File: src/rtl/task_dispatcher_if.sv
// Signal bundle linking the task FIFO, the BMW PIFO command/response path
// and the tagged result output of task_dispatcher.
interface task_dispatcher_if #(
    parameter int PTW           = 16,
    parameter int TREE_NUM      = 4,
    parameter int TREE_NUM_BITS = $clog2(TREE_NUM)
) ();
    logic                     fifo_empty;
    logic                     fifo_rd_en;
    logic [PTW+TREE_NUM_BITS:0] fifo_task;

    logic                     cmd_valid;
    logic                     cmd_ready;
    logic                     cmd_push;
    logic [TREE_NUM_BITS-1:0] cmd_tree;
    logic [PTW-1:0]           cmd_data;

    logic                     resp_valid;
    logic [PTW-1:0]           resp_data;

    logic                     out_valid;
    logic [TREE_NUM_BITS-1:0] out_tree;
    logic [PTW-1:0]           out_data;

    modport master (
        input  fifo_empty, fifo_task, cmd_ready, resp_valid, resp_data,
        output fifo_rd_en, cmd_valid, cmd_push, cmd_tree, cmd_data,
               out_valid, out_tree, out_data
    );

    modport slave (
        output fifo_empty, fifo_task, cmd_ready, resp_valid, resp_data,
        input  fifo_rd_en, cmd_valid, cmd_push, cmd_tree, cmd_data,
               out_valid, out_tree, out_data
    );
endinterface

File: src/rtl/task_dispatcher.sv
// Pops {op, tree, data} tasks from the task FIFO, drops illegal ones using
// per-tree occupancy, issues push/pop commands and tags pop results.
module task_dispatcher #(
    parameter int PTW           = 16,
    parameter int TREE_NUM      = 4,
    parameter int TREE_NUM_BITS = $clog2(TREE_NUM),
    parameter int TREE_CAP      = 8,
    parameter int CNT_W         = $clog2(TREE_CAP + 1)
) (
    input  logic                clk,
    input  logic                rst_n,
    task_dispatcher_if.master   bus,
    output logic [15:0]         drop_cnt,
    output logic                busy
);
    typedef enum logic [2:0] {
        S_IDLE,
        S_FETCH,
        S_CHECK,
        S_ISSUE,
        S_WAIT_RESP
    } state_t;

    state_t                   r_state;
    state_t                   w_next;

    logic                     r_op;
    logic [TREE_NUM_BITS-1:0] r_tree;
    logic [PTW-1:0]           r_data;
    logic [CNT_W-1:0]         r_occ [TREE_NUM];
    logic [15:0]              r_drop_cnt;
    logic                     r_out_valid;
    logic [TREE_NUM_BITS-1:0] r_out_tree;
    logic [PTW-1:0]           r_out_data;

    logic                     w_tree_ok;
    logic [CNT_W-1:0]         w_occ_cur;
    logic                     w_illegal;
    logic                     w_drop;
    logic                     w_handshake;
    logic                     w_resp_take;

    // Out-of-range ids only exist when TREE_NUM is not a power of two.
    assign w_tree_ok = (int'(r_tree) < TREE_NUM);
    assign w_occ_cur = w_tree_ok ? r_occ[r_tree] : '0;
    assign w_illegal = !w_tree_ok ||
                       (r_op ? (w_occ_cur == CNT_W'(TREE_CAP)) : (w_occ_cur == '0));

    assign w_handshake = (r_state == S_ISSUE) && bus.cmd_ready;
    assign w_resp_take = (r_state == S_WAIT_RESP) && bus.resp_valid;

    always_ff @(posedge clk or negedge rst_n) begin
        // NOTE: sequential state uses non-blocking assignments so every register
        // samples pre-edge values regardless of process ordering.
        if (!rst_n) r_state <= S_IDLE;
        else        r_state <= w_next;
    end

    always_comb begin
        // NOTE: every output of this block gets a default first; a path that
        // leaves one unassigned would infer a latch.
        w_next         = r_state;
        bus.fifo_rd_en = 1'b0;
        bus.cmd_valid  = 1'b0;
        w_drop         = 1'b0;
        case (r_state)
            S_IDLE: begin
                // Gated by rst_n so the read strobe drops the moment reset asserts.
                if (!bus.fifo_empty && rst_n) begin
                    bus.fifo_rd_en = 1'b1;
                    w_next         = S_FETCH;
                end
            end
            S_FETCH: w_next = S_CHECK;
            S_CHECK: begin
                if (w_illegal) begin
                    w_drop = 1'b1;
                    w_next = S_IDLE;
                end else begin
                    w_next = S_ISSUE;
                end
            end
            S_ISSUE: begin
                bus.cmd_valid = 1'b1;
                if (bus.cmd_ready) w_next = r_op ? S_IDLE : S_WAIT_RESP;
            end
            S_WAIT_RESP: begin
                if (bus.resp_valid) w_next = S_IDLE;
            end
            default: w_next = S_IDLE;
        endcase
    end

    always_ff @(posedge clk or negedge rst_n) begin
        if (!rst_n) begin
            r_op        <= 1'b0;
            r_tree      <= '0;
            r_data      <= '0;
            r_drop_cnt  <= '0;
            r_out_valid <= 1'b0;
            r_out_tree  <= '0;
            r_out_data  <= '0;
            // NOTE: the occupancy array is reset explicitly; it is tiny flop state
            // that gates legality, not a RAM whose contents may start undefined.
            for (int i = 0; i < TREE_NUM; i++) r_occ[i] <= '0;
        end else begin
            r_out_valid <= 1'b0;
            if (r_state == S_FETCH) {r_op, r_tree, r_data} <= bus.fifo_task;
            if (w_drop && (r_drop_cnt != 16'hFFFF)) r_drop_cnt <= r_drop_cnt + 16'd1;
            if (w_handshake) begin
                if (r_op) r_occ[r_tree] <= r_occ[r_tree] + CNT_W'(1);
                else      r_occ[r_tree] <= r_occ[r_tree] - CNT_W'(1);
            end
            if (w_resp_take) begin
                r_out_valid <= 1'b1;
                r_out_tree  <= r_tree;
                r_out_data  <= bus.resp_data;
            end
        end
    end

    assign bus.cmd_push  = r_op;
    assign bus.cmd_tree  = r_tree;
    assign bus.cmd_data  = r_op ? r_data : '0;
    assign bus.out_valid = r_out_valid;
    assign bus.out_tree  = r_out_tree;
    assign bus.out_data  = r_out_data;
    assign drop_cnt      = r_drop_cnt;
    assign busy          = (r_state != S_IDLE);
endmodule

File: src/flat_wrapper.sv
// flat-port wrapper written by rule: the top's interface ports become plain ports
module task_dispatcher_flat 
#(
    parameter int PTW           = 16,
    parameter int TREE_NUM      = 4,
    parameter int TREE_NUM_BITS = $clog2(TREE_NUM),
    parameter int TREE_CAP      = 8,
    parameter int CNT_W         = $clog2(TREE_CAP + 1)
)
  (clk, rst_n, drop_cnt, busy, bus_fifo_empty, bus_fifo_task, bus_cmd_ready, bus_resp_valid, bus_resp_data, bus_fifo_rd_en, bus_cmd_valid, bus_cmd_push, bus_cmd_tree, bus_cmd_data, bus_out_valid, bus_out_tree, bus_out_data);
  task_dispatcher_if #(.PTW(PTW), .TREE_NUM(TREE_NUM), .TREE_NUM_BITS(TREE_NUM_BITS)) bus_i ();
  input  logic clk;
  input  logic rst_n;
  output logic [15:0] drop_cnt;
  output logic busy;
  input wire logic [$bits(bus_i.fifo_empty)-1:0] bus_fifo_empty;
  input wire logic [$bits(bus_i.fifo_task)-1:0] bus_fifo_task;
  input wire logic [$bits(bus_i.cmd_ready)-1:0] bus_cmd_ready;
  input wire logic [$bits(bus_i.resp_valid)-1:0] bus_resp_valid;
  input wire logic [$bits(bus_i.resp_data)-1:0] bus_resp_data;
  output wire logic [$bits(bus_i.fifo_rd_en)-1:0] bus_fifo_rd_en;
  output wire logic [$bits(bus_i.cmd_valid)-1:0] bus_cmd_valid;
  output wire logic [$bits(bus_i.cmd_push)-1:0] bus_cmd_push;
  output wire logic [$bits(bus_i.cmd_tree)-1:0] bus_cmd_tree;
  output wire logic [$bits(bus_i.cmd_data)-1:0] bus_cmd_data;
  output wire logic [$bits(bus_i.out_valid)-1:0] bus_out_valid;
  output wire logic [$bits(bus_i.out_tree)-1:0] bus_out_tree;
  output wire logic [$bits(bus_i.out_data)-1:0] bus_out_data;
  assign bus_i.fifo_empty = bus_fifo_empty;
  assign bus_i.fifo_task = bus_fifo_task;
  assign bus_i.cmd_ready = bus_cmd_ready;
  assign bus_i.resp_valid = bus_resp_valid;
  assign bus_i.resp_data = bus_resp_data;
  assign bus_fifo_rd_en = bus_i.fifo_rd_en;
  assign bus_cmd_valid = bus_i.cmd_valid;
  assign bus_cmd_push = bus_i.cmd_push;
  assign bus_cmd_tree = bus_i.cmd_tree;
  assign bus_cmd_data = bus_i.cmd_data;
  assign bus_out_valid = bus_i.out_valid;
  assign bus_out_tree = bus_i.out_tree;
  assign bus_out_data = bus_i.out_data;
  task_dispatcher #(.PTW(PTW), .TREE_NUM(TREE_NUM), .TREE_NUM_BITS(TREE_NUM_BITS), .TREE_CAP(TREE_CAP), .CNT_W(CNT_W)) u_core (.clk(clk), .rst_n(rst_n), .bus(bus_i), .drop_cnt(drop_cnt), .busy(busy));
endmodule
File: config.mk
export PLATFORM = asap7
export DESIGN_NAME = task_dispatcher_flat
export DESIGN_NICKNAME = d
export VERILOG_FILES = /design/src/rtl/task_dispatcher_if.sv /design/src/rtl/task_dispatcher.sv /design/src/flat_wrapper.sv
export SDC_FILE = /design/constraint.sdc
export NUM_CORES = 1
export LEC_CHECK = 0
export BUFFER_PORTS_ARGS = -buffer_cell BUFx2_ASAP7_75t_R
export CAP_MARGIN = 0
export CORE_MARGIN = 1
export CORE_UTILIZATION = 55
export CORNER = TC
export CTS_BUF_LIST = BUFx2_ASAP7_75t_R
export DETAILED_ROUTE_END_ITERATION = 12
export GPL_TIMING_DRIVEN = 0
export PLACE_DENSITY = 0.84
export SLEW_MARGIN = 20
export SYNTH_ARGS = -nofsm -noshare
export SYNTH_HDL_FRONTEND = slang
export SYNTH_SLANG_ARGS = --single-unit
export TNS_END_PERCENT = 20
File: constraint.sdc
# times in ps, capacitances in fF
create_clock -name clk -period 390 [get_ports clk]
set_clock_uncertainty 5 [all_clocks]
set_input_delay 78 -clock clk [delete_from_list [all_inputs] [get_ports clk]]
set_output_delay 78 -clock clk [all_outputs]
set_load 2 [all_outputs]
==> impl_metrics.json <==
{
  "crit_buf_inv": 2,
  "start_util": 0.558,
  "layout_commonest_cell": "BUFx2",
  "p_sw_mw": 0.411,
  "final.min_clock_period_ps": 378,
  "ys_warn_count": 1,
  "power_frac_clock": 0.113,
  "die_h_um": 11.8,
  "final_hold_viol_count": 0,
  "drcViolationCount": 0,
  "fin_nets": 586,
  "clock_sinks": 73,
  "io_pins": 97,
  "end_kind": "register",
  "dr.pass1.iters": 3,
  "p_sw_frac": 0.403,
  "vias": 3806,
  "synthFlopType": "DFFASRHQNx1",
  "powerDensity_nw_per_um2": 15200,
  "cpLargestDelayFamily": "simple AND/OR/NAND/NOR gates",
  "hold_path_class": "input port to register",
  "drt_iter0_markers": 113,
  "via_per_inst": 6.11,
  "combPwrFrac": 0.513,
  "finalCritPeriodShare": 0.968,
  "whs_ps": 19.1,
  "tns_ps": 0,
  "fmax_mhz": 2650,
  "worstRegToRegCells": 8,
  "yosys.area.top_type": "DFFASRHQNx1",
  "cp.arrival_ps": 421,
  "seqPwrFrac": 0.374,
  "holdPathStages": 2,
  "rows": 36,
  "drive_gt1_frac": 0.345,
  "layout_common_cells": "119 x BUFx2, 73 x DFFASRHQNx1, 73 x TIEHIx1, 56 x NOR2x1, 52 x INVx1",
  "slowest_delay_ps": 77,
  "ant_nets": 0,
  "yosys.area.top_type_share": 0.522,
  "crit-reg2reg-capture": "u_core.drop_cnt[3]$_DFFE_PN0P_",
  "worstReg2RegStart": "u_core.bus.cmd_tree[1]$_DFFE_PN0P_",
  "yosys.cell_types.count": 30,
  "clk_pin_slew_ps": 40,
  "areaGrowthSynthToFinish_pct": 26.8,
  "hold_start": "bus_fifo_task[6]",
  "clk_latency_ps": 66,
  "required_ps": 433,
  "portBuffers": 96,
  "slew_headroom": 0.245,
  "die_w_um": 11.8,
  "cp_max_fo": 10,
  "cp_common_cell": "OR4x1",
  "grt_max_degree": 76,
  "track_usage": 0.0920,
  "tightestPinTransition_ps": 242,
  "regToRegSetupSlack_ps": 12,
  "max-vdd-ir-drop_mv": 4.77,
  "grt_pass1_vias": 3689,
  "synth_area_leaders": "DFFASRHQNx1 52%, NOR2x1 9.2%, AO21x1 6.3%, INVx1 4.3%, NAND2x1 4.0%",
  "drt-m2-wl_um": 308,
  "drt-total-wl_um": 1020,
  "intPower_mw": 0.610,
  "multi_input_area_um2": 21.4,
  "dp_hpwl_um": 769,
  "crit_slowest_cell": "DFFASRHQNx1",
  "crit_chain": "BUFx2 > OA211x2 > OR4x1 > AOI211x1 > NAND2x2 > BUFx6f > OR4x1 > XNOR2x1",
  "die_area_um2": 140,
  "synth-seq-area-share": 0.522,
  "slew_violations": 0,
  "dp.cells": 599,
  "outcome": "finished clean",
  "netlist_instances": 359,
  "m4_length_um": 134,
  "numCtsBuffers": 9,
  "routabilityCongestion": 0.525,
  "wl_per_cell_um": 1.64,
  "cts_root_buf": "BUFx2",
  "async_flop_share": 1.00,
  "clockBufferDepth": 2,
  "register_area_um2": 27.7,
  "htreeDepth": 3,
  "coreArea_um2": 95.0,
  "cts_tree": "built",
  "placedInstanceArea_um2": 65.2,
  "maxCapViolCount": 0,
  "synth_area_per_cell_um2": 0.148,
  "final_area_um2": 67.2,
  "finalSetupViolations": 0,
  "p_leak_nw": 46.5,
  "insertedDiodeCount": 0,
  "rsz0062_at_grt": "false",
  "worstSetupStartpointType": "register",
  "grt_pass1_wl_um": 1640,
  "final.fill_count": 519,
  "overflow": 0,
  "critPathKind": "register to register",
  "fin_util": 0.707,
  "dr_wl_m3_um": 515,
  "ys_ff_latch": 73,
  "holdPathEnd": "u_core.r_data[6]$_DFFE_PN0P_",
  "synth_area_um2": 53.0,
  "stdcell_count": 623
}
cell type report:
| class | instances | area share |
|---|---|---|
| tie cells | 73 | 0.0475 |
| clock buffers | 9 | 0.00977 |
| clock inverters | 7 | 0.00847 |
| repair buffers | 104 | 0.115 |
| plain buffers | 18 | 0.0224 |
| well taps | 72 | 0.0313 |
| inverters | 53 | 0.0350 |
| flip-flops and latches | 73 | 0.412 |
| multi-input cells | 214 | 0.319 |
synth_stat cells (all sizes together), types with 2 or more instances:
cell,n
DFFASRHQN,73
NOR2,56
INV,53
AO21,38
NAND2,25
BUF,18
XNOR2,18
OA21,17
OR3,13
OR4,8
AND3,7
OA211,7
AND2,5
OAI21,5
OR2,4
OR5,4
AND4,2
flip-flops by register name, summed over array words and instances (netlist names):
signal                count
u_core.bus.out_data      16
u_core.drop_cnt          16
u_core.r_data            16
u_core.r_occ             16
u_core.r_state            3
u_core.bus.cmd_tree       2
u_core.bus.out_tree       2
u_core.bus.cmd_push       1
u_core.bus.out_valid      1
how the worst max path moves through the flow:
| stage | start | to | cells after the start |
|---|---|---|---|
| 3_5_place_dp | u_core.drop_cnt[1]$_DFFE_PN0P_ | u_core.drop_cnt[7]$_DFFE_PN0P_ | 8 |
| 5_1_grt | u_core.bus.cmd_tree[1]$_DFFE_PN0P_ | u_core.drop_cnt[7]$_DFFE_PN0P_ | 8 |
| 6_report | u_core.bus.cmd_tree[1]$_DFFE_PN0P_ | u_core.drop_cnt[3]$_DFFE_PN0P_ | 8 |
| 4_1_cts | u_core.drop_cnt[2]$_DFFE_PN0P_ | u_core.drop_cnt[7]$_DFFE_PN0P_ | 8 |
| 2_1_floorplan | u_core.drop_cnt[1]$_DFFE_PN0P_ | u_core.drop_cnt[7]$_DFFE_PN0P_ | 8 |
| 3_3_place_gp | u_core.drop_cnt[1]$_DFFE_PN0P_ | u_core.drop_cnt[7]$_DFFE_PN0P_ | 8 |
cells by family (layout without fill, tap and decap cells):
kind of cell | after synthesis | after routing | share of synthesized area
AND/OR/NAND/NOR | 125 | 125 | 0.215
flip-flops | 73 | 73 | 0.522
buffers and inverters | 71 | 191 | 0.0727
AO/OA/AOI/OAI | 70 | 70 | 0.130
XOR/XNOR | 19 | 19 | 0.0592
other | 1 | 73 | 0.000826
power groups by stage:
stage	Clock [mW]	Sequential (mW)	Combinational, mW
after floorplan	0	0.384	0.410
after global placement	0	0.389	0.509
after detailed placement	0	0.392	0.516
after CTS	0.116	0.383	0.522
after global routing	0.123	0.388	0.550
final	0.115	0.382	0.523
per-layer routing:
metal  up-vias  share of wire  GRT usage
M7           -              0          0
M6           0              0          0
M5           2          0.063     0.0343
M4          67           0.13     0.0451
M3         272           0.50      0.194
M2        2029           0.30      0.180
M1        1436              -          -
what timing repair did:
action                                  CTS  global route
setup buffers                             2             6
gates resized for setup                   0             0
cloned                                    0             0
hold buffers                              0             0
endpoints found under the setup margin    7             8
pin swaps                                 0             3
per-stage QoR:
| step | power (mW) | setup WS (ps) |
|---|---|---|
| floorplan | 0.794 | 16.8 |
| global placement | 0.899 | -1.70 |
| detailed placement | 0.908 | -4.99 |
| CTS | 1.02 | 1.02 |
| global route | 1.06 | 2.19 |
| finish | 1.02 | 12.4 |
(Power assumes the default switching activity.)
